## src/rtl/alu_datapath.sv

```systemverilog
// Register/adder datapath for the 8-bit ALU: A, Q, M, Q-1, counter, result latch; optional ALU_DP_OVF_EN adds a signed-overflow flag.
// Latency: every strobe lands on the edge that samples it, status decodes follow combinationally, out_valid pulses the cycle after c7.
// Backpressure: none; the control unit owns sequencing and the datapath accepts a strobe every cycle.
module alu_datapath #(
    parameter int WIDTH = 8
) (
    input  logic                 clk,
    input  logic                 rst,
    input  logic [1:0]           op,
    input  logic [WIDTH-1:0]     inbus,
    input  logic                 c0,
    input  logic                 c1,
    input  logic                 c2,
    input  logic                 c3,
    input  logic                 c4,
    input  logic                 c5,
    input  logic                 c6,
    input  logic                 c7,
    output logic                 q0,
    output logic                 qm1,
    output logic                 a7,
    output logic                 cnt_done,
    output logic [2*WIDTH-1:0]   outbus,
    output logic                 out_valid,
    output logic                 ovf
);
    localparam int CW = (WIDTH > 1) ? $clog2(WIDTH) : 1;
    localparam logic [CW-1:0] CNT_LAST = CW'(WIDTH - 1);

    logic [WIDTH-1:0]   a_q, q_q, m_q;
    logic               qm1_q;
    logic [CW-1:0]      cnt_q;
    logic [2*WIDTH-1:0] outbus_q;
    logic               out_valid_q;

    logic [WIDTH-1:0]   left_opnd, m_eff, sum, a_src;
    logic [WIDTH-1:0]   a_nxt, q_nxt;
    logic               qm1_nxt;
    logic [2*WIDTH-1:0] result;

    // Subtraction is add of ~M with carry-in, so the overflow check can use m_eff's sign directly.
    assign left_opnd = op[1] ? a_q : q_q;
    assign m_eff     = c3 ? ~m_q : m_q;
    assign sum       = left_opnd + m_eff + {{(WIDTH-1){1'b0}}, c3};
    assign a_src     = c2 ? sum : a_q;
    assign result    = op[1] ? {a_q, q_q} : {{WIDTH{a_q[WIDTH-1]}}, a_q};

    // Shift sees the adder output when c2 is also set; a c1 load wins over the shifted Q.
    always_comb begin
        a_nxt   = a_src;
        q_nxt   = q_q;
        qm1_nxt = qm1_q;
        if (c4 && op == 2'b10) begin
            a_nxt   = {a_src[WIDTH-1], a_src[WIDTH-1:1]};
            q_nxt   = {a_src[0], q_q[WIDTH-1:1]};
            qm1_nxt = q_q[0];
        end else if (c4 && op == 2'b11) begin
            a_nxt = {a_src[WIDTH-2:0], q_q[WIDTH-1]};
            q_nxt = {q_q[WIDTH-2:0], c6};
        end
        if (c1) begin
            q_nxt = inbus;
        end
    end

    always_ff @(posedge clk) begin
        if (!rst) begin
            a_q         <= '0;
            q_q         <= '0;
            m_q         <= '0;
            qm1_q       <= 1'b0;
            cnt_q       <= '0;
            outbus_q    <= '0;
            out_valid_q <= 1'b0;
        end else begin
            out_valid_q <= c7;
            if (c7) begin
                outbus_q <= result;
            end
            if (c0) begin
                m_q   <= inbus;
                a_q   <= '0;
                q_q   <= '0;
                qm1_q <= 1'b0;
                cnt_q <= '0;
            end else begin
                a_q   <= a_nxt;
                q_q   <= q_nxt;
                qm1_q <= qm1_nxt;
                if (c5) begin
                    cnt_q <= (cnt_q == CNT_LAST) ? '0 : cnt_q + 1'b1;
                end
            end
        end
    end

`ifdef ALU_DP_OVF_EN
    logic ovf_q;

    always_ff @(posedge clk) begin
        if (!rst) begin
            ovf_q <= 1'b0;
        end else if (c0) begin
            ovf_q <= 1'b0;
        end else if (c2 && !op[1]) begin
            ovf_q <= (left_opnd[WIDTH-1] == m_eff[WIDTH-1]) &&
                     (sum[WIDTH-1] != left_opnd[WIDTH-1]);
        end
    end

    assign ovf = ovf_q;
`else
    assign ovf = 1'b0;
`endif

    assign q0        = q_q[0];
    assign qm1       = qm1_q;
    assign a7        = a_q[WIDTH-1];
    assign cnt_done  = (cnt_q == CNT_LAST);
    assign outbus    = outbus_q;
    assign out_valid = out_valid_q;

endmodule

```

## config.mk

```make
export PLATFORM = ihp-sg13g2
export DESIGN_NAME = alu_datapath
export DESIGN_NICKNAME = d
export VERILOG_FILES = /design/src/rtl/alu_datapath.sv
export SDC_FILE = /design/constraint.sdc
export NUM_CORES = 1
export LEC_CHECK = 0
export ABC_AREA = 1
export BUFFER_PORTS_ARGS = -buffer_cell sg13g2_buf_4
export CAP_MARGIN = 20
export CORE_UTILIZATION = 40
export CTS_CLUSTER_DIAMETER = 30
export DETAILED_ROUTE_END_ITERATION = 8
export GPL_TIMING_DRIVEN = 0
export SYNTH_ARGS = -nofsm -noshare
export SYNTH_HDL_FRONTEND = slang
export SYNTH_SLANG_ARGS = --single-unit
```

## constraint.sdc

```tcl
create_clock -name clk -period 2.5 [get_ports clk]
set_clock_uncertainty 0.15 [all_clocks]
set_input_delay 0.125 -clock clk [delete_from_list [all_inputs] [get_ports clk]]
set_output_delay 0.125 -clock clk [all_outputs]
set_load 0.02 [all_outputs]
```

## ihp-sg13g2_excerpts/config.mk

```make
# Excerpt of ihp-sg13g2/config.mk
# The design's config.mk overrides what is set with ?=.
export DONT_USE_CELLS += \
sg13g2_lgcp_1 \
sg13g2_sighold \
sg13g2_slgcp_1 \
sg13g2_dfrbp_2
export IO_PLACER_V ?= Metal2
export IO_PLACER_H ?= Metal3
export MIN_ROUTING_LAYER    ?= Metal2
export MAX_ROUTING_LAYER    ?= Metal5
```

## ihp-sg13g2_excerpts/tech.lef

```lef
# Excerpt of ihp-sg13g2/lef/sg13g2_tech.lef
LAYER Metal1
  TYPE ROUTING ;
  DIRECTION HORIZONTAL ;
  PITCH 0.42 ;
  WIDTH 0.16 ;
END Metal1
LAYER Metal2
  TYPE ROUTING ;
  DIRECTION VERTICAL ;
  PITCH 0.48 ;
  WIDTH 0.20 ;
END Metal2
LAYER Metal3
  TYPE ROUTING ;
  DIRECTION HORIZONTAL ;
  PITCH 0.42 ;
  WIDTH 0.20 ;
END Metal3
LAYER Metal4
  TYPE ROUTING ;
  DIRECTION VERTICAL ;
  PITCH 0.48 ;
  WIDTH 0.20 ;
END Metal4
LAYER Metal5
  TYPE ROUTING ;
  DIRECTION HORIZONTAL ;
  PITCH 0.42 ;
  WIDTH 0.20 ;
END Metal5
# Excerpt of ihp-sg13g2/lef/sg13g2_stdcell.lef
SITE CoreSite
  CLASS CORE ;
  SIZE 0.48 BY 3.78 ;
END CoreSite
```

## ihp-sg13g2_excerpts/setRC.tcl

```tcl
# Excerpt of ihp-sg13g2/setRC.tcl
# Resistance in kohm and capacitance in pF, per um of wire. Final timing uses extracted values instead.
set_layer_rc -layer Metal2 -resistance 2.53519E-03 -capacitance 1.69121E-04
set_layer_rc -layer Metal3 -resistance 1.54329E-03 -capacitance 1.82832E-04
set_layer_rc -layer Metal4 -resistance 6.31424E-04 -capacitance 1.66454E-04
set_layer_rc -layer Metal5 -resistance 6.84051E-04 -capacitance 8.57431E-05
set_wire_rc -signal -resistance 2.07259E-03 -capacitance 1.73072E-04
set_wire_rc -clock -resistance 2.48603E-03 -capacitance 1.44812E-04
```

## ihp-sg13g2_excerpts/cells.lib

```liberty
/* An excerpt, not the whole library; the values are those that the flow read. It holds, for a
   selection of cell families, the type with the most instances after synthesis (run 1). Some cells
   of the worst setup path after layout (run 1) are included. Some of that path's arcs have their
   delay table, in full. Where several tables fit an arc's edges, the slowest sets its delay; tables
   that set no delay on this path are left out. Further tables are examples, with their first few
   index points only. Other cells, attributes and tables are omitted. */
/* ihp-sg13g2/lib/sg13g2_stdcell_typ_1p20V_25C.lib */
library (sg13g2_stdcell_typ_1p20V_25C) {
  delay_model : table_lookup;
  capacitive_load_unit (1,pf);
  leakage_power_unit : "1pW";
  time_unit : "1ns";
  voltage_unit : "1V";
  nom_temperature : 25;
  nom_voltage : 1.2;
  operating_conditions (sg13g2_stdcell_typ_1p20V_25C) {
    process : 1;
    temperature : 25;
    voltage : 1.2;
  }
  lu_table_template (TIMING_DELAY_7x7ds1) {
    variable_1 : input_net_transition;
    variable_2 : total_output_net_capacitance;
  }
  power_lut_template (passive_POWER_7x1ds1) {
    variable_1 : input_transition_time;
  }
  cell (sg13g2_a21oi_1) {
    area : 9.072;
    cell_leakage_power : 114.477;
    pin (Y) {
      direction : "output";
      function : "!((A1*A2)+B1)";
    }
    pin (A1) {
      direction : "input";
      capacitance : 0.00301392;
    }
    pin (A2) {
      direction : "input";
      capacitance : 0.00304949;
    }
    pin (B1) {
      direction : "input";
      capacitance : 0.00287829;
    }
  }
  cell (sg13g2_dfrbpq_1) {
    area : 48.9888;
    cell_leakage_power : 510.516;
    pin (Q) {
      direction : "output";
      function : "IQ";
    }
    pin (CLK) {
      direction : "input";
      capacitance : 0.00276968;
      internal_power () {
        rise_power (passive_POWER_7x1ds1) {
          index_1 ("0.0186, 0.0966, 0.174");
          values ( \
            "0.0110468, 0.0106605, 0.0106869" \
          );
        }
      }
    }
    pin (D) {
      direction : "input";
      capacitance : 0.00141962;
    }
    pin (RESET_B) {
      direction : "input";
      capacitance : 0.00508666;
    }
    ff (IQ,IQN) {
      clear : "RESET_B'";
      clocked_on : "CLK";
      next_state : "D";
    }
  }
  cell (sg13g2_dlygate4sd3_1) {
    area : 16.3296;
    pin (X) {
      direction : "output";
      function : "A";
      timing () {
        related_pin : "A";
        timing_sense : positive_unate;
        timing_type : combinational;
        cell_rise (TIMING_DELAY_7x7ds1) {
          index_1 ("0.0186, 0.0966, 0.174, 0.3294, 0.6408, 1.263, 2.5074");
          index_2 ("0.001, 0.0234, 0.039, 0.0648, 0.108, 0.18, 0.3");
          values ( \
            "0.345051, 0.422955, 0.467798, 0.540285, 0.660611, 0.859992, 1.19218", \
            "0.385669, 0.463611, 0.508373, 0.581009, 0.70106, 0.900757, 1.23277", \
            "0.415674, 0.493533, 0.53849, 0.610883, 0.731079, 0.930462, 1.26296", \
            "0.461351, 0.539393, 0.584227, 0.656789, 0.776793, 0.976513, 1.30874", \
            "0.528205, 0.60632, 0.651133, 0.723748, 0.843957, 1.04332, 1.37549", \
            "0.623385, 0.701443, 0.746487, 0.818748, 0.938895, 1.13876, 1.4709", \
            "0.743936, 0.822147, 0.867085, 0.939523, 1.05976, 1.25922, 1.59155" \
          );
        }
      }
    }
    pin (A) {
      direction : "input";
      capacitance : 0.00150175;
    }
  }
  cell (sg13g2_nand2_1) {
    area : 7.2576;
    cell_leakage_power : 81.2456;
    pin (Y) {
      direction : "output";
      function : "!(A*B)";
      timing () {
        related_pin : "A";
        timing_sense : negative_unate;
        timing_type : combinational;
        cell_fall (TIMING_DELAY_7x7ds1) {
          index_1 ("0.0186, 0.0966, 0.174, 0.3294, 0.6408, 1.263, 2.5074");
          index_2 ("0.001, 0.0234, 0.039, 0.0648, 0.108, 0.18, 0.3");
          values ( \
            "0.0301493, 0.124142, 0.187883, 0.29313, 0.469409, 0.762919, 1.25192", \
            "0.0529312, 0.165599, 0.230177, 0.335584, 0.511926, 0.805905, 1.2946", \
            "0.0657727, 0.201198, 0.27019, 0.377409, 0.55381, 0.84744, 1.33675", \
            "0.083334, 0.257155, 0.338092, 0.455491, 0.636576, 0.930417, 1.41947", \
            "0.108238, 0.339725, 0.442995, 0.58445, 0.789091, 1.09727, 1.58804", \
            "0.142924, 0.458353, 0.594399, 0.778627, 1.03151, 1.38982, 1.91688", \
            "0.191579, 0.617376, 0.80621, 1.05328, 1.38733, 1.84044, 2.47157" \
          );
        }
      }
    }
    pin (A) {
      direction : "input";
      capacitance : 0.00288593;
    }
    pin (B) {
      direction : "input";
      capacitance : 0.00297812;
    }
  }
  cell (sg13g2_o21ai_1) {
    area : 9.072;
    cell_leakage_power : 126.64;
    pin (Y) {
      direction : "output";
      function : "!((A1+A2)*B1)";
      timing () {
        related_pin : "B1";
        timing_sense : negative_unate;
        timing_type : combinational;
        when : "(!A1 * A2)";
        cell_rise (TIMING_DELAY_7x7ds1) {
          index_1 ("0.0186, 0.0966, 0.174, 0.3294, 0.6408, 1.263, 2.5074");
          index_2 ("0.001, 0.0234, 0.039, 0.0648, 0.108, 0.18, 0.3");
          values ( \
            "0.0262113, 0.103863, 0.156151, 0.242507, 0.386914, 0.627693, 1.0289", \
            "0.049992, 0.147256, 0.200681, 0.287231, 0.43188, 0.672791, 1.0747", \
            "0.0625123, 0.18345, 0.241251, 0.329751, 0.474512, 0.715363, 1.11694", \
            "0.0802571, 0.241576, 0.311932, 0.411152, 0.56194, 0.803997, 1.20556", \
            "0.103777, 0.328262, 0.421662, 0.547293, 0.722422, 0.979961, 1.38616", \
            "0.13537, 0.446501, 0.576663, 0.744918, 0.972709, 1.28196, 1.72688", \
            "0.176977, 0.604649, 0.788552, 1.02673, 1.33513, 1.7471, 2.29607" \
          );
        }
      }
    }
    pin (A1) {
      direction : "input";
      capacitance : 0.00337155;
    }
    pin (A2) {
      direction : "input";
      capacitance : 0.0033406;
    }
    pin (B1) {
      direction : "input";
      capacitance : 0.00320963;
    }
  }
}
```

### The excerpt's cells in the synthesized netlist (run 1)

Instances and area
* a21oi_1: count 51, total area 462.7 sq um
* dfrbpq_1: count 45, total area 2204.5 sq um
* o21ai_1: count 37, total area 335.7 sq um
* nand2_1: count 35, total area 254.0 sq um
* other types (25): count 140, total area 1400.5 sq um
* all cells: count 308, total area 4657.3 sq um

### Worst setup path after layout (run 1), arc by arc

With extracted wires. A load is pins plus wire; the timer also models wire resistance, so a delay can differ from the table's value at that load.

* path type: input -> register
* arrival at the input port: 0.1250 ns

Arcs
* dlygate4sd3_1: arc A->X, edge in and out rise->rise, input wire delay 0.0000 ns, input slew 0.0000 ns, fanout 1, output load 0.0057 pF, cell delay 0.3516 ns, arrival at the output 0.4767 ns
* buf_4: arc A->X, edge in and out rise->rise, input wire delay 0.0001 ns, input slew 0.0438 ns, fanout 6, output load 0.0552 pF, cell delay 0.1284 ns, arrival at the output 0.6051 ns
* buf_8: arc A->X, edge in and out rise->rise, input wire delay 0.0008 ns, input slew 0.0700 ns, fanout 3, output load 0.0108 pF, cell delay 0.0846 ns, arrival at the output 0.6905 ns
* buf_1: arc A->X, edge in and out rise->rise, input wire delay 0.0001 ns, input slew 0.0214 ns, fanout 8, output load 0.0452 pF, cell delay 0.1767 ns, arrival at the output 0.8672 ns
* nand2_1: arc A->Y, edge in and out rise->fall, input wire delay 0.0005 ns, input slew 0.1888 ns, fanout 2, output load 0.0148 pF, cell delay 0.1532 ns, arrival at the output 1.0210 ns
* o21ai_1: arc B1->Y, edge in and out fall->rise, input wire delay 0.0001 ns, input slew 0.1236 ns, fanout 2, output load 0.0116 pF, cell delay 0.1040 ns, arrival at the output 1.1250 ns
* xor2_1: arc B->X, edge in and out rise->rise, input wire delay 0.0001 ns, input slew 0.1508 ns, fanout 2, output load 0.0130 pF, cell delay 0.1913 ns, arrival at the output 1.3164 ns
* nand2_2: arc B->Y, edge in and out rise->fall, input wire delay 0.0001 ns, input slew 0.1346 ns, fanout 1, output load 0.0069 pF, cell delay 0.0796 ns, arrival at the output 1.3962 ns
* nand2_2: arc A->Y, edge in and out fall->rise, input wire delay 0.0001 ns, input slew 0.0444 ns, fanout 2, output load 0.0137 pF, cell delay 0.0471 ns, arrival at the output 1.4433 ns
* nand2_2: arc A->Y, edge in and out rise->fall, input wire delay 0.0001 ns, input slew 0.0476 ns, fanout 1, output load 0.0062 pF, cell delay 0.0478 ns, arrival at the output 1.4913 ns
* nand2_2: arc A->Y, edge in and out fall->rise, input wire delay 0.0001 ns, input slew 0.0425 ns, fanout 2, output load 0.0127 pF, cell delay 0.0450 ns, arrival at the output 1.5363 ns
* nand2_2: arc A->Y, edge in and out rise->fall, input wire delay 0.0001 ns, input slew 0.0460 ns, fanout 2, output load 0.0096 pF, cell delay 0.0552 ns, arrival at the output 1.5916 ns
* nand2_2: arc A->Y, edge in and out fall->rise, input wire delay 0.0001 ns, input slew 0.0514 ns, fanout 1, output load 0.0075 pF, cell delay 0.0390 ns, arrival at the output 1.6308 ns
* nand2_2: arc A->Y, edge in and out rise->fall, input wire delay 0.0001 ns, input slew 0.0426 ns, fanout 3, output load 0.0136 pF, cell delay 0.0636 ns, arrival at the output 1.6944 ns
* nand2_2: arc A->Y, edge in and out fall->rise, input wire delay 0.0001 ns, input slew 0.0589 ns, fanout 1, output load 0.0075 pF, cell delay 0.0412 ns, arrival at the output 1.7357 ns
* nand2_2: arc A->Y, edge in and out rise->fall, input wire delay 0.0000 ns, input slew 0.0400 ns, fanout 1, output load 0.0036 pF, cell delay 0.0395 ns, arrival at the output 1.7752 ns
* nand3_1: arc A->Y, edge in and out fall->rise, input wire delay 0.0000 ns, input slew 0.0345 ns, fanout 2, output load 0.0101 pF, cell delay 0.0580 ns, arrival at the output 1.8332 ns
* nand3_1: arc A->Y, edge in and out rise->fall, input wire delay 0.0001 ns, input slew 0.0742 ns, fanout 1, output load 0.0049 pF, cell delay 0.0873 ns, arrival at the output 1.9206 ns
* a21oi_1: arc A1->Y, edge in and out fall->rise, input wire delay 0.0000 ns, input slew 0.0714 ns, fanout 1, output load 0.0035 pF, cell delay 0.0794 ns, arrival at the output 2.0001 ns

* arrival: 2.0001 ns
* required time: 2.4592 ns
* path slack: 0.4591 ns

==> flow_results.org, run 1 <==
** Worst setup path
- Worst path buffer plus inverter count :: 4
- For the worst setup path, the data required time is 2.46 ns.
- Cell with the largest stage delay on the worst path :: sg13g2_dlygate4sd3_1
- The worst register-to-register path ends at a_q[6].
- Critical path depth in cells :: 19
- Critical Path Sink Type :: flip-flop
- Stage delay of the slowest cell on the critical path :: 0.35 ns
- The most numerous cell type found on the critical path is sg13g2_nand2_2.
- The number of cells on the worst reg-to-reg path is 17.
- Maximum fanout encountered on the critical timing path :: 8
- The critical path ends at a_q[6].
- The worst register-to-register path has a setup slack of 0.76 ns.
- Start point of the critical path :: op[1]
- The critical path in this run is classified as in2reg.
- Critical path startpoint category :: input port
- The cell family contributing the most delay on the critical path is simple AND/OR/NAND/NOR gates.
- The startpoint identified for the worst register-to-register timing path is q_q[2].
- Worst endpoint data arrival time :: 2.00 ns
- Traced cell by cell, the critical path runs through dlygate4sd3_1 > buf_4 > buf_8 > buf_1 > nand2_1 > o21ai_1 > xor2_1 > nand2_2 > nand2_2 > nand2_2 > nand2_2 > nand2_2 > nand2_2 > nand2_2 > nand2_2 > nand2_2 > nand3_1 > nand3_1 > a21oi_1.

** Clock tree
- Hold buffer count at cts :: 12
- In this run, CTS created clock tree buffers numbering 9.
- No sink is reached through more buffers than the 2 on the longest clock path.
- Worst-skew pair later-pin latency :: 0.24 ns
- CTS saw 45 sinks.
- Resized Gates After CTS :: 0
- TritonCTS built the clock tree.
- Root Buffer :: sg13g2_buf_4
- Clock-pin slew was measured on the worst setup and hold paths at 0.05 ns.
- The H-tree was split into 3 levels.
- Buffer count from post-CTS setup fixing :: 0

** STA
- The max-fanout violation count is 0.
- The number of endpoints with negative hold slack in the final report is 0.
- The worst path uses 81.64% of the clock period.
- Slew Limit Headroom :: 87.39%
- For the finished layout, the period the worst path requires is 2.041 ns.
- Number of pins exceeding their max-slew limit in the final report :: 0
- For the pin with the worst max-slew slack, the measured transition is 0.3163 ns.
- Setup repair after global routing left no endpoint under its margin.
- Final setup violation count :: 0
- TNS Setup :: 0 ns
- Final hold analysis gives a worst-case slack of 0.01121 ns.
- Derived from the worst setup path, the maximum achievable clock frequency is 490.0 MHz.

** Route
- Metal2 wire length :: 5079 µm
- Detailed routing placed a total of 4799 µm of wire on Metal3.
- In this run the remaining antenna-violating nets after routing total 0.
- Initial drt markers :: 127
- Number of search-and-repair iterations in the first detailed-routing pass :: 4
- Summed over all nets, wire length on Metal4 after detailed routing comes to 371 µm.
- Total via count in the routed design :: 2399
- After detailed routing, the average wire length per cell comes to 24.17 µm.
- In the routed design, unresolved DRC markers number 0.
- After detailed routing, the number of vias per cell comes to 5.658.
- Final Routed Wirelength :: 10250 µm

** Cells and area
- Number of antenna cells inserted :: 0
- Signed area change from the synthesized netlist to the final layout :: 27.15%
- After the last flow step, the layout net total stands at 443.
- Summed area of non-filler cells in the final layout :: 5922 µm²
- Fraction of layout cells with a size suffix above 1 :: 15.80%

** Power and ir drop
- Pwr dens :: 265.1 nW/µm²
- Static leakage :: 367.0 nW
- IR analysis of the VDD net gives a maximum drop of 3843 µV.

** Synth
- For this run, the number of Yosys warnings is 1.
- The biggest area contributor in the post-synthesis netlist is sg13g2_dfrbpq_1.
- By area the synthesized netlist is led by sg13g2_dfrbpq_1, sg13g2_a21oi_1, sg13g2_o21ai_1.
- Avg Synthesized Cell Area :: 15.12 µm²
- Dominant synthesized flop cell :: sg13g2_dfrbpq_1
- Counting flops and latches in the post-synthesis netlist gives 45.
- Netlist Area Pre-Place :: 4658 µm²
- By instance count, the leading cell after synthesis is sg13g2_a21oi_1.
- Sequential cell area fraction in the yosys report :: 47.33%
- After synthesis, the most frequently instantiated cells are sg13g2_a21oi_1, sg13g2_dfrbpq_1, sg13g2_o21ai_1.
- Synth unique cells :: 29
- After technology mapping, the gate count stands at 308.
- Share of the synthesized area in the top cell type :: 47.33%

** Min path
- Hold/Removal Path Class :: in2reg

** Global routing
- Initial antenna violation count :: 0
- Number of global-route vias before repair :: 2479
- GR Metal3 Demand/Resource :: 11.62%
- Global routing used 17.74% of the available Metal2 tracks.
- Maximum number of pins on one net before global-route repair :: 9
- The layer flagged by global routing as most heavily used is Metal2.
- In the global route stage, Metal4 resource usage came out at 0%.
- Total Routing Usage GR :: 7.171%
- Sum of overflow across all layers after global routing :: 0
- Global-route wire length before repair :: 16030 µm

** Floorplanning
- Cell Rows :: 28
- From left edge to right edge, the die measures 142.9 µm.
- Once the floorplan was initialized, standard cells occupied 40.93% of the core.
- Die Area :: 20420 µm²
- The core region is 11380 µm².
- The die is 142.9 µm tall.
- Count of pins on the block boundary :: 42
- Across the placement rows, the number of tap cells is 0.

** Status
- Result of the run :: complete, no violations

** Placed design
- Routability cong. :: 0.5069
- Detailed placement ended at an HPWL of 8124 µm.
- In this run the cell area measured after placement is 5579 µm².
- The count of buffers added on input and output ports is 35.

** Run
- Maximum capacitance violations :: 0
==> power breakdown <==
part,switching [W],internal [W]
logic,0.000132,0.000100
registers,0.0000191,0.00101
clock network,0.000169,0.000136
total,0.000320,0.00125
==> metrics by stage <==
step | util [%] | cells | power, W | setup slack [ns]
after global routing | 52.04 | 424 | 0.001634 | 0.3407
after floorplan | - | 352 | 0.001184 | 0.9788
after global placement | 48.20 | 387 | 0.001256 | 0.8156
final | 52.04 | 424 | 0.001570 | 0.4591
after detailed placement | 49.03 | 400 | 0.001263 | 0.6304
after CTS | 52.04 | 424 | 0.001576 | 0.4974
==> final cells by class <==
cell class | instances | area [µm²]
Clock buffer | 9 | 130.6
Buffer | 16 | 194.1
Sequential cell | 45 | 2205
Fill cell | 691 | 5458
Multi-Input combinational cell | 212 | 2050
Timing Repair Buffer | 60 | 798.3
Tie cell | 46 | 333.8
Clock inverter | 3 | 16.33
Inverter | 33 | 194.1
==> tightest hold or removal path, delay by kind of cell <==
kind / cells / cell delay [ns]
compound gates: 2 / 0.15
buf+inv: 1 / 0.07
==> how the worst min path moves through the flow <==
stage / cells past startpoint / from / to
6_report: 3 / c1 / q_q[7]
5_1_grt: 3 / c1 / q_q[7]
4_1_cts: 3 / c1 / q_q[7]
3_5_place_dp: 1 / cnt_q[2] / cnt_q[2]
3_3_place_gp: 1 / cnt_q[2] / cnt_q[2]
2_1_floorplan: 2 / inbus[7] / m_q[7]
==> routing by layer <==
layer	vias up	share of wire, %
Metal5	-	0
Metal4	0	3.6
Metal3	60	47
Metal2	1074	50
Metal1	1265	-
==> registers in the layout, summed over array words and instances (netlist names) <==
signal and flops:
a_q 8, q_q 8, m_q 8, outbus 16, out_valid 1, qm1 1
cnt_q 3
==> kinds of logic after synthesis <==
family / share of synthesized area (%)
compound gates: 23.10
simple gates: 15.62
buf+inv: 8.337
flops: 47.33
xor+xnor: 5.298
other cells: 0.3117
==> layout by cell type, fill, tap and decap left out, types with 2 or more instances in the layout <==
master                 n
sg13g2_buf_8           2
sg13g2_xor2_1         11
sg13g2_nand2b_1        3
sg13g2_nand2_2        15
sg13g2_nand3_1         6
sg13g2_buf_4          45
sg13g2_nor3_1          3
sg13g2_xnor2_1         6
sg13g2_inv_1          34
sg13g2_buf_1          25
sg13g2_dlygate4sd3_1  12
sg13g2_o21ai_1        37
sg13g2_nor2_1         17
sg13g2_a21oi_1        51
sg13g2_nand2_1        35
sg13g2_tiehi          45
sg13g2_nor2b_1         2
sg13g2_a221oi_1       13
sg13g2_a22oi_1         7
sg13g2_dfrbpq_1       45
No activity file was read; power rests on OpenSTA's default activity.
==> run 2, diff against run 1 <==
- clock period: 2.5 -> 1.82 ns (I/O delays scaled with it)
==> flow_results.org, run 2 (synthesis gave the netlist of run 1 again) <==
** Route
- Final Routed Wirelength :: 10410 µm (+1.6%)
- The remaining routing DRC violations is 0 (unchanged).
- Antenna Nets Post-Route :: 0 (unchanged)
- The number of optimization iterations in the first detailed-route pass came to 4 (unchanged).
- The violation count after the first detailed-route iteration was 133 (+4.7%).
- Post-detailed-route via-to-cell ratio :: 5.643 (-0.27%)
- Routed wirelength normalized by instance count :: 24.15 µm (about the same)
- The number of vias in the routed layout came to 2432 (+1.4%).

** Clock tree
- Clk buf depth :: 2 (unchanged)
- Worst-skew pair later-pin latency :: 0.23 ns (about the same)
- The number of buffers created by CTS was 9 (unchanged).
- The clock slew at the register clock pins of the worst setup and hold paths was 0.05 ns (about the same).
- TritonCTS clock tree :: built
- TritonCTS sink count :: 45 (unchanged)
- In this run the clock root is driven by a sg13g2_buf_4.
- The number of levels in the clock H-tree was 3 (unchanged).

** Placed design
- IO buf count :: 35 (unchanged)
- The post-placement cell area came to 5579 µm² (unchanged).
- Routability cong. :: 0.5069 (unchanged)
- Detail Placement HPWL :: 8124 µm (unchanged)

** Cells and area
- The share of cells above drive strength 1 came to 16.47% (+0.67 points).
- Number of antenna cells inserted :: 0 (unchanged)
- Summed area of non-filler cells in the final layout :: 6035 µm² (+1.9%)
- The count of filler cells inserted in the layout is 681 (-1.4%).
- Signed area change from the synthesized netlist to the final layout :: 29.57%
- In the layout the commonest cells are sg13g2_a21oi_1, sg13g2_buf_4, sg13g2_tiehi.
- The number of flip-flops under the largest register name came to 16 (unchanged).
- Total number of nets in the final design :: 450 (+1.6%)
- FF+latch area :: 2210 µm² (+0.25%)
- Final cell utilization of the core :: 53.03% (+0.99 points)
- Most common cell after layout, fill and taps aside :: sg13g2_a21oi_1
- Area of the multi-input gates :: 2050 µm² (unchanged)

** Worst setup path
- Register-to-Register Setup Slack :: 0.16 ns (-0.60 ns)
- The setup path with the least slack is of type in2reg.
- Cell with the largest stage delay on the worst path :: sg13g2_dlygate4sd3_1
- The required time at the endpoint of the critical path was 1.78 ns (-0.68 ns).
- Reg-to-reg startpoint :: q_q[0]
- Worst endpoint data arrival time :: 1.72 ns (-0.28 ns)
- Start point of the critical path :: c7
- Critical path startpoint category :: input port
- In this run the worst setup path terminates at outbus[8].
- Cell chain of the critical path :: dlygate4sd3_1 > buf_1 > inv_1 > buf_1 > a21oi_1 > a21oi_1 > dlygate4sd3_1
- The worst-path maximum fanout is 8 (unchanged).
- Stage delay of the slowest cell on the critical path :: 0.42 ns (+0.07 ns)
- Critical Path Sink Type :: flip-flop
- The path depth of the worst reg2reg path is 18 (+1).
- The endpoint identified for the worst register-to-register timing path is a_q[6].

** STA
- The setup TNS came to 0 ns (unchanged).
- Pins over their fanout limit :: 0 (unchanged)
- The pin slew with the least headroom to its limit came to 0.3244 ns (+0.008081 ns).
- Dividing the final minimum period by the clock period gives 96.54%.
- The final-report setup violation count came to 0 (unchanged).
- Number of pins exceeding their max-slew limit in the final report :: 0 (unchanged)
- RSZ-0062 raised after global routing :: no
- Slew Limit Headroom :: 87.06% (-0.32 points)
- The number of endpoints with negative hold slack in the final report came to 0 (unchanged).
- Counting I/O delays and the setup requirement, the final critical path takes 1.757 ns.
- Max Clk Rate :: 569.1 MHz

** Global routing
- Global-route wire length before repair :: 16290 µm (+1.7%)
- Number of global-route vias before repair :: 2510 (+1.3%)
- Maximum number of pins on one net before global-route repair :: 9 (unchanged)
- The initial antenna violation count was 0 (unchanged).
- Sum of overflow across all layers after global routing :: 0 (unchanged)
- The total routing usage reported by global routing is 7.275% (+0.10 points).

** Power and ir drop
- The power per cell area is 358.1 nW/µm² (+35%).
- The reported leakage power was 363.8 nW (-0.87%).
- IR Drop Worst-Case VDD :: 5275 µV (+37%)

** Floorplanning
- Die span in y :: 142.9 µm (unchanged)
- The horizontal die dimension was 142.9 µm (unchanged).
- Cell Rows :: 28 (unchanged)
- The number of top-level pins came to 42 (unchanged).
- N_taps :: 0 (unchanged)
- Total core area :: 11380 µm² (unchanged)
- The die area is 20420 µm² (unchanged).
- The initial core utilization was 40.93% (unchanged).

** Status
- Result of the run :: complete, no violations

** Run
- The max-capacitance violation count is 0 (unchanged).

** Min path
- Hold/Removal Path Class :: in2reg
- Min-Delay Path Depth :: 5 (+2)
-- run 2: power breakdown --
group | switching [W] | total, W | internal [W]
Combinational | 0.000183 | 0.000327 | 0.000144
Clock | 0.000227 | 0.000414 | 0.000187
Sequential | 0.0000257 | 0.00142 | 0.00139
Total | 0.000435 | 0.00216 | 0.00173
-- run 2: worst min-delay path by stage --
stage               endpoint  slack, ns      from
CTS                   q_q[0]       0.01        c6
finish                q_q[0]       0.01        c6
detailed placement    m_q[7]       0.12  inbus[7]
global placement      m_q[0]       0.12  inbus[0]
global route          q_q[0]       0.02        c6
floorplan             m_q[7]       0.04  inbus[7]
-- run 2: cell type report --
type / instances / area share [%]
multi-input cells: 212 / 33.97
inverters: 33 / 3.247
flip-flops and latches: 45 / 36.62
clock buffers: 9 / 2.165
tie cells: 46 / 5.532
clock inverters: 3 / 0.2706
plain buffers: 16 / 3.217
repair buffers: 67 / 14.97
-- run 2: through the flow --
stage	instances	hold slack (ns)	setup WS, ns	power (W)
2_1_floorplan	352	0.04051	0.2988	0.001626
3_3_place_gp	387	0.1188	0.1356	0.001725
3_5_place_dp	400	0.1233	-0.01565	0.001735
4_1_cts	430	0.01163	0.08275	0.002170
5_1_grt	431	0.02301	0.002365	0.002255
6_report	431	0.01227	0.06298	0.002161
-- run 2: layer usage --
| layer | routed length (µm) | part of all wire, % | GRT usage, % | vias to the layer above |
|---|---|---|---|---|
| Metal3 | 4851 | 47 | 11.68 | 77 |
| Metal4 | 572 | 5.5 | 0.06842 | 0 |
| Metal2 | 4986 | 48 | 18.08 | 1079 |
| Metal5 | 0 | 0 | 0 | - |
| Metal1 | - | - | - | 1276 |
-- run 2: worst max-delay path: cells and delay by family --
| kind | cells | cell delay (ns) |
|---|---|---|
| buffers and inverters | 5 | 1.17 |
| AO/OA/AOI/OAI | 2 | 0.46 |
-- run 2: repair_timing --
action | in CTS | in global routing
setup buffers | 0 | 1
setup endpoints to repair | 0 | 4
hold endpoints to repair | 26 | 0
resized for setup | 0 | 4
hold buffers | 18 | 0
